--- src/rtl/baud_tick_gen_frac_if.sv ---
// Control and tick bundle between a baud tick generator and its UART clients.
// The master side drives the rate/enable controls; the slave side returns the ticks.
interface baud_tick_gen_frac_if #(
    parameter int OVERSAMPLE = 16
);
    localparam int PW = $clog2(OVERSAMPLE);

    logic          en;
    logic          sync;
    logic [1:0]    baud_sel;
    logic          os_tick;
    logic          bit_tick;
    logic [PW-1:0] os_phase;

    modport master (
        output en, sync, baud_sel,
        input  os_tick, bit_tick, os_phase
    );

    modport slave (
        input  en, sync, baud_sel,
        output os_tick, bit_tick, os_phase
    );
endinterface

--- src/rtl/baud_tick_gen_frac.sv ---
// Fractional phase-accumulator baud generator: oversample and bit ticks,
// four run-time selectable rates, enable and phase resync.
module baud_tick_gen_frac #(
    parameter int unsigned CLK_FREQ   = 100_000_000,
    parameter int unsigned OVERSAMPLE = 16,
    parameter int unsigned ACC_WIDTH  = 24,
    parameter int unsigned BAUD0      = 9600,
    parameter int unsigned BAUD1      = 19200,
    parameter int unsigned BAUD2      = 57600,
    parameter int unsigned BAUD3      = 115200
) (
    input  logic                 clk,
    input  logic                 rst,
    baud_tick_gen_frac_if.slave  bus
);
    localparam int PW = $clog2(OVERSAMPLE);

    function automatic logic [63:0] inc_of(input logic [63:0] baud);
        logic [63:0] num;
        num = (baud * 64'(OVERSAMPLE)) << ACC_WIDTH;
        return (num + 64'(CLK_FREQ) / 64'd2) / 64'(CLK_FREQ);
    endfunction

    localparam logic [63:0] INC0_W  = inc_of(64'(BAUD0));
    localparam logic [63:0] INC1_W  = inc_of(64'(BAUD1));
    localparam logic [63:0] INC2_W  = inc_of(64'(BAUD2));
    localparam logic [63:0] INC3_W  = inc_of(64'(BAUD3));
    localparam logic [63:0] INC_MAX = 64'd1 << (ACC_WIDTH - 1);

    // Below half scale guarantees at most one carry per edge
    if (INC0_W == 64'd0 || INC0_W >= INC_MAX ||
        INC1_W == 64'd0 || INC1_W >= INC_MAX ||
        INC2_W == 64'd0 || INC2_W >= INC_MAX ||
        INC3_W == 64'd0 || INC3_W >= INC_MAX) begin : g_bad_inc
        $error("baud_tick_gen_frac: increment out of range");
    end

    if (OVERSAMPLE < 2 || OVERSAMPLE > 64 ||
        (OVERSAMPLE & (OVERSAMPLE - 1)) != 0) begin : g_bad_os
        $error("baud_tick_gen_frac: OVERSAMPLE must be a power of 2 in 2..64");
    end

    localparam logic [ACC_WIDTH-1:0] INC0 = INC0_W[ACC_WIDTH-1:0];
    localparam logic [ACC_WIDTH-1:0] INC1 = INC1_W[ACC_WIDTH-1:0];
    localparam logic [ACC_WIDTH-1:0] INC2 = INC2_W[ACC_WIDTH-1:0];
    localparam logic [ACC_WIDTH-1:0] INC3 = INC3_W[ACC_WIDTH-1:0];
    localparam logic [PW-1:0]        CNT_LAST = PW'(OVERSAMPLE - 1);

    logic [ACC_WIDTH-1:0] acc_q, acc_d;
    logic [PW-1:0]        cnt_q, cnt_d;
    logic [1:0]           sel_q, sel_d;
    logic                 os_q, os_d;
    logic                 bit_q, bit_d;

    logic [ACC_WIDTH-1:0] inc;
    logic [ACC_WIDTH:0]   sum;
    logic                 carry;

    always_comb begin
        unique case (sel_q)
            2'd0: inc = INC0;
            2'd1: inc = INC1;
            2'd2: inc = INC2;
            2'd3: inc = INC3;
        endcase
    end

    assign sum   = {1'b0, acc_q} + {1'b0, inc};
    assign carry = sum[ACC_WIDTH];

    always_comb begin
        acc_d = acc_q;
        cnt_d = cnt_q;
        sel_d = sel_q;
        os_d  = 1'b0;
        bit_d = 1'b0;
        if (bus.sync) begin
            acc_d = '0;
            cnt_d = '0;
            sel_d = bus.baud_sel;
        end else if (bus.baud_sel != sel_q) begin
            // New rate starts from a clean phase on the following edge
            acc_d = '0;
            cnt_d = '0;
            sel_d = bus.baud_sel;
        end else if (bus.en) begin
            acc_d = sum[ACC_WIDTH-1:0];
            if (carry) begin
                os_d  = 1'b1;
                bit_d = (cnt_q == CNT_LAST);
                cnt_d = cnt_q + PW'(1);
            end
        end
    end

    always_ff @(posedge clk) begin
        if (!rst) begin
            acc_q <= '0;
            cnt_q <= '0;
            sel_q <= bus.baud_sel;
            os_q  <= 1'b0;
            bit_q <= 1'b0;
        end else begin
            acc_q <= acc_d;
            cnt_q <= cnt_d;
            sel_q <= sel_d;
            os_q  <= os_d;
            bit_q <= bit_d;
        end
    end

    assign bus.os_tick  = os_q;
    assign bus.bit_tick = bit_q;
    assign bus.os_phase = cnt_q;
endmodule

--- src/flat_wrapper.sv ---
// flat-port wrapper written by rule: the top's interface ports become plain ports
module baud_tick_gen_frac_flat 
#(
    parameter int unsigned CLK_FREQ   = 100_000_000,
    parameter int unsigned OVERSAMPLE = 16,
    parameter int unsigned ACC_WIDTH  = 24,
    parameter int unsigned BAUD0      = 9600,
    parameter int unsigned BAUD1      = 19200,
    parameter int unsigned BAUD2      = 57600,
    parameter int unsigned BAUD3      = 115200
)
  (clk, rst, bus_en, bus_sync, bus_baud_sel, bus_os_tick, bus_bit_tick, bus_os_phase);
  baud_tick_gen_frac_if #(.OVERSAMPLE(OVERSAMPLE)) bus_i ();
  input  logic clk;
  input  logic rst;
  input wire logic [$bits(bus_i.en)-1:0] bus_en;
  input wire logic [$bits(bus_i.sync)-1:0] bus_sync;
  input wire logic [$bits(bus_i.baud_sel)-1:0] bus_baud_sel;
  output wire logic [$bits(bus_i.os_tick)-1:0] bus_os_tick;
  output wire logic [$bits(bus_i.bit_tick)-1:0] bus_bit_tick;
  output wire logic [$bits(bus_i.os_phase)-1:0] bus_os_phase;
  assign bus_i.en = bus_en;
  assign bus_i.sync = bus_sync;
  assign bus_i.baud_sel = bus_baud_sel;
  assign bus_os_tick = bus_i.os_tick;
  assign bus_bit_tick = bus_i.bit_tick;
  assign bus_os_phase = bus_i.os_phase;
  baud_tick_gen_frac #(.CLK_FREQ(CLK_FREQ), .OVERSAMPLE(OVERSAMPLE), .ACC_WIDTH(ACC_WIDTH), .BAUD0(BAUD0), .BAUD1(BAUD1), .BAUD2(BAUD2), .BAUD3(BAUD3)) u_core (.clk(clk), .rst(rst), .bus(bus_i));
endmodule
--- config.mk ---
export PLATFORM = asap7
export DESIGN_NAME = baud_tick_gen_frac_flat
export DESIGN_NICKNAME = d
export VERILOG_FILES = /design/src/rtl/baud_tick_gen_frac_if.sv /design/src/rtl/baud_tick_gen_frac.sv /design/src/flat_wrapper.sv
export SDC_FILE = /design/constraint.sdc
export NUM_CORES = 1
export LEC_CHECK = 0
export BUFFER_PORTS_ARGS = -buffer_cell BUFx2_ASAP7_75t_R
export CAP_MARGIN = 25
export CORE_ASPECT_RATIO = 1.2
export CORE_MARGIN = 1.2
export CORE_UTILIZATION = 50
export CORNER = BC
export DETAILED_ROUTE_END_ITERATION = 8
export MAX_ROUTING_LAYER = M5
export PLACE_DENSITY = 0.71
export SYNTH_ARGS = -nofsm -noshare
export SYNTH_HDL_FRONTEND = slang
export SYNTH_SLANG_ARGS = --single-unit
--- constraint.sdc ---
# times in ps, capacitances in fF
create_clock -name clk -period 760 [get_ports clk]
set_clock_uncertainty 5 [all_clocks]
set_input_delay 76 -clock clk [delete_from_list [all_inputs] [get_ports clk]]
set_output_delay 76 -clock clk [all_outputs]
set_load 3 [all_outputs]
==> reports/metrics.cfg, run 1 <==
[run_status]
status=completed

[finish]
mostFrequentLayoutCells=INVx1, DFFHQNx1, OR3x1
multi_input_area_sq_um=33.2
syn_to_final_growth_pct=3.10
fin_cells=459
stdcell_area_sq_um=48.5
final_nets=388
finalCoreUtilization=0.537
num_antenna_cells=0
seqCellArea_sq_um=9.33
fillers=488
drive_gt1_frac=0.337

[pwr]
p_sw_uw=45.5
seqPwrFrac=0.412
swShare=0.282
p_comb_frac=0.205
pwr-share-clk=0.383
cellInternalPower_uw=116
peakVddDrop_v=0.00114
leakage_uw=0.0320
p_per_area_nw_per_um2=3330

[job]
cap_violations=0

[synthesis]
ys_seq_elements=32
synthTopCellsByArea=DFFHQNx1, XNOR2x2, OR3x1
yosys.area.top_type=DFFHQNx1
yosys_warnings=1
netlist.area_leader.share=0.198
post_synth_instance_area_sq_um=47.0
ys_types=42
async_flop_share=0
syn_avg_cell_area_sq_um=0.119
synth_seq_area_share=0.198
syn_inst=394
synth_ff_type=DFFHQNx1
synthesis.nets=400

[floorplan]
die-area_sq_um=147
fp-row-count=38
core_sq_um=90.3
die_x_microns=11.3
die_y_microns=13.0
start_util=0.521
pin_count=12

[placement]
placedCellCount=451
placed_cell_area_sq_um=47.4
numPortBuffers=11
dp_hpwl_microns=660
globalplace.congestion=0.604

[drt]
via_per_inst=7.70
wl_per_cell_microns=1.97
wl_microns=906
via_count=3535
drc=0
first_iter_violations=95
drtAntennaViolNets=0
drt_first_pass_iters=4

[cts]
holdBufCountCts=0
insertion_delay_ps=40
cts_setup_buffers=0
cts.sinks=32
clk_pin_slew_worst_paths_ps=27
cts-htree-levels=2
post_cts_resize_count=0
cts_tree=done
cts_buffers=5
cts-root-buf=BUFx2
cts_buffer_depth=2

[sta]
period_minus_slack_ps=355
hold_violations=0
maxClockFrequency_mhz=2820
slew_headroom=0.595
rsz0062_at_grt=no
setup_tns_ps=0
worst_pin_slew_ps=130
setup_violations=0
maxSlewViolCount=0
period_share=0.467
whs_ps=29.2

[critical_path]
required_ps=787
critPathKind=flop to flop
worstSetupEndpointType=flop
cp-start-kind=flop
crit_fanout=20
cp.arrival_ps=382

[global_route]
use_m3=0.173
grt_use_m2=0.167
grt_pass1_wl_mm=1.48
overflow=0
grt_pass1_vias=3221
gr-usage-all-layers=0.101
gr-usage-m4=0.0159
top_usage_layer=M3
grt_max_degree=38

[worst_hold_path]
min_path_type=input pin to flop

[logic make-up (layout without fill, tap and decap cells)]
logic type	after synthesis	in the layout	share of synthesized area
AO/OA/AOI/OAI	122	122	0.317
buffers and inverters	65	54	0.0955
AND/OR/NAND/NOR	147	147	0.291
flip-flops	32	32	0.198
XOR/XNOR	28	28	0.0976
[worst max-delay path, stage by stage (launching register included)]
cell and delay, ps:
DFFHQNx1 87, INVx1 75, OR4x1 45, AND3x1 15, AO21x2 25, AO21x1 22, AO21x1 34, OAI21x1 14
OA211x2 21
[final cells by class]
type / count / share of cell area
Inverter: 33 / 0.0304
Multi-Input combinational cell: 297 / 0.685
Clock buffer: 7 / 0.0213
Clock inverter: 1 / 0.00150
Sequential cell: 32 / 0.192
Timing Repair Buffer: 13 / 0.0238
Tap cell: 76 / 0.0457
[power groups by stage]
stage	Combinational [uW]	Sequential [uW]	Clock (uW)
2_1_floorplan	33.6	67.3	0
5_1_grt	34.2	66.8	64.7
3_5_place_dp	32.8	69.1	0
6_report	33.1	66.6	61.8
3_3_place_gp	31.5	69.8	0
4_1_cts	32.9	66.6	62.5
[cell usage after synthesis, types with 6 or more instances]
cell type / count
OAI21x1: 10
XNOR2x1: 7
BUFx2: 17
OA21x2: 23
AND4x1: 9
XNOR2x2: 20
AO221x1: 7
AO22x1: 7
BUFx3: 8
OA211x2: 11
AOI21x1: 8
OA31x2: 6
AND2x2: 25
OR3x1: 28
AND3x1: 20
DFFHQNx1: 32
INVx1: 32
OR2x2: 9
OR4x1: 13
NAND2x1: 16
AO21x1: 26
NOR2x1: 16
[final timing paths]
check	from	end	slack, ps	cells past startpoint
setup / recovery	u_core.sel_q[1]	u_core.bus.os_phase[2]	405	8
hold reg to reg	u_core.acc_q[21]	u_core.acc_q[21]	36	1
hold / removal	bus_baud_sel[0]	u_core.sel_q[0]	29	1
setup reg to reg	u_core.sel_q[1]	u_core.bus.os_phase[2]	405	8
[registers in the layout (all words and copies together) (netlist names)]
register,flops
u_core.acc_q,24
u_core.bus.os_phase,4
u_core.sel_q,2
u_core.bus.bit_tick,1
u_core.bus.os_tick,1
[metrics by stage]
stage,total power (uW),setup slack (ps)
2_1_floorplan,101,509
3_3_place_gp,101,334
3_5_place_dp,102,405
4_1_cts,162,407
5_1_grt,166,391
6_report,161,405
[layer usage]
| layer | vias up | share of wire | wire (microns) |
|---|---|---|---|
| M7 | - | 0 | 0 |
| M6 | 0 | 0 | 0 |
| M5 | 0 | 0.012 | 11 |
| M4 | 18 | 0.074 | 67 |
| M3 | 215 | 0.54 | 486 |
| M2 | 1913 | 0.38 | 340 |
| M1 | 1389 | - | - |
Note: power is estimated with default switching activity, not from simulation.
==> run 2, diff against run 1 <==
Settings changed: ABC_AREA set to 1.
Clock period 760 ps to 330 ps, I/O delays scaled along.
==> run 2 against run 1 <==
Via count decreased by 26%. Sequential power is 130% higher. Worst hold slack got worse by 18 ps. Final cell count shrank 5.2%. Clock power is 96% higher. Setup slack worse by 370 ps. Register-to-register slack got worse by 370 ps. Highest routed layer unchanged. Critical endpoint is now u_core.bus.os_phase[0]. Non-clock buffer count is 6 higher. Combinational power rose to 2.7 times the previous value.
==> reports/metrics.cfg, run 2 <==
[run_status]
status=completed

[worst_hold_path]
min_path_type=input pin to flop

[sta]
maxClockFrequency_mhz=3400
setup_tns_ps=0
period_share=0.892
slew_headroom=0.692
period_minus_slack_ps=294
worst_pin_slew_ps=98.5
setup_violations=0
rsz0062_at_grt=no
maxSlewViolCount=0
whs_ps=11.0
hold_violations=0

[cts]
cts_buffers=5
post_cts_resize_count=0
clk_pin_slew_worst_paths_ps=26
cts-htree-levels=2
cts_setup_buffers=0
cts.sinks=32
cts_buffer_depth=2
cts-root-buf=BUFx2
cts_tree=done
holdBufCountCts=4
insertion_delay_ps=39

[pwr]
pwr-share-clk=0.334
p_per_area_nw_per_um2=8290
cellInternalPower_uw=250
leakage_uw=0.0292
p_comb_frac=0.248
p_sw_uw=111
peakVddDrop_v=0.00210
swShare=0.308
seqPwrFrac=0.418

[critical_path]
crit_fanout=9
required_ps=356
cp-start-kind=flop
rrSetupSlack_ps=36
critPathKind=flop to flop
cp.arrival_ps=320
slowest_stage=DFFHQNx1
max_stage_delay_ps=59
cp.depth=12
reg2reg_from=u_core.sel_q[1]
r2r_end=u_core.bus.os_phase[0]
path_delay_family=simple AND/OR/NAND/NOR gates
cp-startpoint=u_core.sel_q[1]
worstPathCellList=BUFx3, INVx4, NOR2x1, NOR2x1, NOR2x1, AND2x2, INVx1, OAI21x1, NAND2x1, AOI21x1, XOR2x1, NOR2x2
rr_worst_depth=12
critPathMostFrequentCell=NOR2x1
worstSetupEndpointType=flop
path_buf_inv=3
cp-endpoint=u_core.bus.os_phase[0]

[floorplan]
fp-row-count=35
pin_count=12
die_y_microns=12.2
die-area_sq_um=129
core_sq_um=76.5
start_util=0.524
die_x_microns=10.6

[finish]
largest_reg_flops=24
num_antenna_cells=0
fin_cells=435
drive_gt1_frac=0.296
layout_commonest_cell=INVx1
syn_to_final_growth_pct=8.64
mostFrequentLayoutCells=INVx1, NOR2x1, AOI21x1
final_nets=370
stdcell_area_sq_um=43.6
top_register=u_core.acc_q

[synthesis]
syn_inst=349
yosys_warnings=1
synth_seq_area_share=0.232
ys_seq_elements=32
syn_avg_cell_area_sq_um=0.115
synth_most_common_cell=INVx1
async_flop_share=0
synthTopCellsByCount=INVx1, NOR2x1, AOI21x1
yosys.area.top_type=DFFHQNx1
synthTopCellsByArea=DFFHQNx1, XOR2x2, AOI21x1
post_synth_instance_area_sq_um=40.1
netlist.area_leader.share=0.232
ys_types=31
synth_ff_type=DFFHQNx1
synthesis.nets=355

[placement]
globalplace.congestion=0.603
placedCellCount=423
placed_cell_area_sq_um=42.4
dp_hpwl_microns=541
numPortBuffers=11

[drt]
drc=0
drt_first_pass_iters=4
wl_per_cell_microns=1.55
via_count=2612
wl_microns=673
first_iter_violations=27
via_per_inst=6.00
drtAntennaViolNets=0

[global_route]
grt_pass1_vias=2643
grt_pass1_wl_mm=1.16
overflow=0
gr-usage-all-layers=0.0887
grt_max_degree=19

[job]
cap_violations=0

## run 2: how the worst min path moves through the flow
stage                          from              end  slack [ps]  cells after the start
floorplan           bus_baud_sel[0]  u_core.sel_q[0]          30                      1
global placement    bus_baud_sel[0]  u_core.sel_q[0]          32                      1
detailed placement  bus_baud_sel[0]  u_core.sel_q[0]          32                      1
CTS                             rst  u_core.acc_q[0]          10                      3
global route                    rst  u_core.acc_q[0]          11                      3
finish                          rst  u_core.acc_q[0]          11                      3
## run 2: final cells by class
type / count / area [sq um]
clock inverter: 1 / 0.102
fill: 420 / 32.9
timing repair buffer: 19 / 1.44
clock buffer: 7 / 0.831
inverter: 64 / 2.90
tap: 70 / 2.04
sequential: 32 / 9.33
multi-input combinational: 242 / 27.0
## run 2: power groups by stage
stage | sequential [uW] | clock, uW | combinational (uW)
final | 151 | 121 | 89.6
after floorplan | 156 | 0 | 83.8
after detailed placement | 157 | 0 | 88.4
after CTS | 151 | 123 | 89.7
after global routing | 151 | 127 | 93.5
after global placement | 157 | 0 | 88.4
## run 2: logic make-up after synthesis
logic type	count (synthesis)	share of synthesized area
DFF	32	0.232
adders and majority gates	2	0.00654
and+or+nand+nor	109	0.261
buffers and inverters	75	0.0959
xor gates and xnor gates	37	0.149
AOI/OAI and AO/OA	94	0.256
## run 2: per-stage QoR
step | worst slack [ps] | total power, uW | util
floorplan | 67.1 | 239 | -
global placement | 41.7 | 245 | 0.554
detailed placement | 35.7 | 245 | 0.554
CTS | 35.2 | 364 | 0.570
global route | 21.2 | 372 | 0.570
finish | 35.6 | 361 | 0.570
## run 2: layer usage
metal	wire length (microns)	GRT usage	vias up
M4	39	0.0160	9
M5	8	0.0128	0
M2	274	0.150	1409
M1	-	-	1119
M7	0	-	-
M3	350	0.148	75
M6	0	-	0
## run 2: worst reg2reg max path, stage by stage, from the launching register on
cell	delay (ps)
DFFHQNx1	59
BUFx3	28
INVx4	11
NOR2x1	21
NOR2x1	21
NOR2x1	19
AND2x2	23
INVx1	9
OAI21x1	12
NAND2x1	14
AOI21x1	26
XOR2x1	30
NOR2x2	8
==> run 3, diff against run 2 <==
--- a/config.mk
+++ b/config.mk
@@ -20 +20,2 @@
 export SYNTH_SLANG_ARGS = --single-unit
+export TNS_END_PERCENT = 50
==> constraint.sdc (replaced) <==
# times in ps, capacitances in fF
create_clock -name clk -period 330 [get_ports clk]
set_clock_uncertainty 5 [all_clocks]
set_input_delay 0 -clock clk [delete_from_list [all_inputs] [get_ports clk]]
set_output_delay 0 -clock clk [all_outputs]
set_load 3 [all_outputs]
==> run 3 against run 2 <==
First-iteration DRC count down 7.4%. Routed wire length grew 4.2%. Global-route usage rose by 0.37 points. Total power rose by 0.89%. Non-clock buffer count is 12 higher. Worst hold slack got worse by 7.2 ps. Final area increased by 2.0%. Via count grew 3.1%. Critical path type unchanged. Critical endpoint is now u_core.acc_q[21]. Largest power group unchanged.
==> reports/metrics.cfg, run 3 (synthesis results as in run 2) <==
[run_status]
status=completed

[drt]
wirelength_m2_microns=275
drt_first_pass_iters=3
wl_microns=701
drc=0
m4WireLength_microns=49
drtAntennaViolNets=0
route.m3.wl_microns=367
via_per_inst=6.02
wl_per_cell_microns=1.57
via_count=2693
first_iter_violations=25

[global_route]
grt_pass1_vias=2714
overflow=0
grt_pass1_wl_mm=1.20
grt_max_degree=19
gr-usage-all-layers=0.0923

[cts]
cts-htree-levels=2
cts_buffers=5
cts_buffer_depth=2
clk_pin_slew_worst_paths_ps=26
post_cts_resize_count=0
cts-root-buf=BUFx2
insertion_delay_ps=39
cts_tree=done
cts.sinks=32
holdBufCountCts=16
cts_setup_buffers=0

[pwr]
cellInternalPower_uw=252
pwr-share-clk=0.331
p_sw_uw=112
seqPwrFrac=0.414
leakage_uw=0.0298
swShare=0.309
peakVddDrop_v=0.00222
p_comb_frac=0.254
p_per_area_nw_per_um2=8190

[sta]
period_minus_slack_ps=294
maxClockFrequency_mhz=3400
rsz0062_at_grt=no
setup_violations=0
fin_ws_ps=35.8
slew_headroom=0.692
period_share=0.892
maxSlewViolCount=0
setup_tns_ps=0
whs_ps=3.82
hold_violations=0
worst_pin_slew_ps=98.5

[floorplan]
pin_count=12
die-area_sq_um=129
core_sq_um=76.5
start_util=0.524
die_y_microns=12.2
fp-row-count=35
die_x_microns=10.6

[placement]
numPortBuffers=11
globalplace.congestion=0.603
dp_hpwl_microns=541
post-place-ws_ps=35.7

[critical_path]
slowest_stage=DFFHQNx1
critPathKind=flop to flop
cp-start-kind=flop
crit_fanout=7
required_ps=355
worstPathCellList=BUFx3, INVx4, NOR2x1, NOR2x1, NOR2x1, NAND2x1, NOR2x1, NAND2x1, NOR2x1, OAI21x1, AOI21x1, AND2x2, NOR2x2
max_stage_delay_ps=59
worstSetupEndpointType=flop
cp.arrival_ps=320
critPathMostFrequentCell=NOR2x1

[finish]
final_nets=382
top_register=u_core.acc_q
syn_to_final_growth_pct=10.8
fillers=412
layout_commonest_cell=INVx1
mostFrequentLayoutCells=INVx1, NOR2x1, AOI21x1
drive_gt1_frac=0.318
num_antenna_cells=0
largest_reg_flops=24

[job]
cap_violations=0

[worst_hold_path]
min_path_type=input pin to flop

==> run 3: changes by cell type in the layout (fill, tap and decap cells not counted) <==
cell / change
BUFx2: +12
==> run 3: power groups by stage <==
stage	logic, uW	registers [uW]	clock network, uW
final	92.7	151	121
after CTS	92.7	151	123
after global placement	88.4	157	0
after global routing	96.8	151	127
after detailed placement	88.4	157	0
after floorplan	83.8	156	0
==> run 3: cell type report <==
cell class                 count  area (sq um)  area share
clock buffer                   7         0.831      0.0187
clock inverter                 1         0.102     0.00229
inverter                      64          2.90      0.0652
multi-input combinational    242          27.0       0.606
sequential                    32          9.33       0.210
tap                           70          2.04      0.0459
timing repair buffer          31          2.32      0.0521
==> run 3: worst max-delay path, delay by kind of cell, from the launching register on <==
family | cells | cell delay, ps
and+or+nand+nor | 9 | 145
DFF | 1 | 59
buffers and inverters | 2 | 38
AOI/OAI and AO/OA | 2 | 34
==> run 3: stage by stage <==
| step | util | instances | cell area, sq um | total power, uW |
|---|---|---|---|---|
| 5_1_grt | 0.581 | 447 | 44.5 | 375 |
| 6_report | 0.581 | 447 | 44.5 | 365 |
| 3_5_place_dp | 0.554 | 423 | 42.4 | 245 |
| 3_3_place_gp | 0.554 | 423 | 42.4 | 245 |
| 2_1_floorplan | - | 349 | 40.1 | 239 |
| 4_1_cts | 0.581 | 447 | 44.5 | 367 |
==> run 3: final timing paths <==
kind	to	cells after the start	startpoint	slack, ps
max	u_core.acc_q[21]	13	u_core.sel_q[1]	36
max reg2reg	u_core.acc_q[21]	13	u_core.sel_q[1]	36
min	u_core.sel_q[0]	5	bus_baud_sel[0]	4
min reg2reg	u_core.acc_q[23]	3	u_core.acc_q[23]	41
==> run 3: per-layer routing <==
metal	part of all wire	GRT usage	vias to the layer above
M1	-	-	1143
M2	0.39	0.155	1462
M3	0.52	0.154	81
M4	0.070	0.0185	7
M5	0.011	0.0128	0
M6	0	-	0
M7	0	-	-
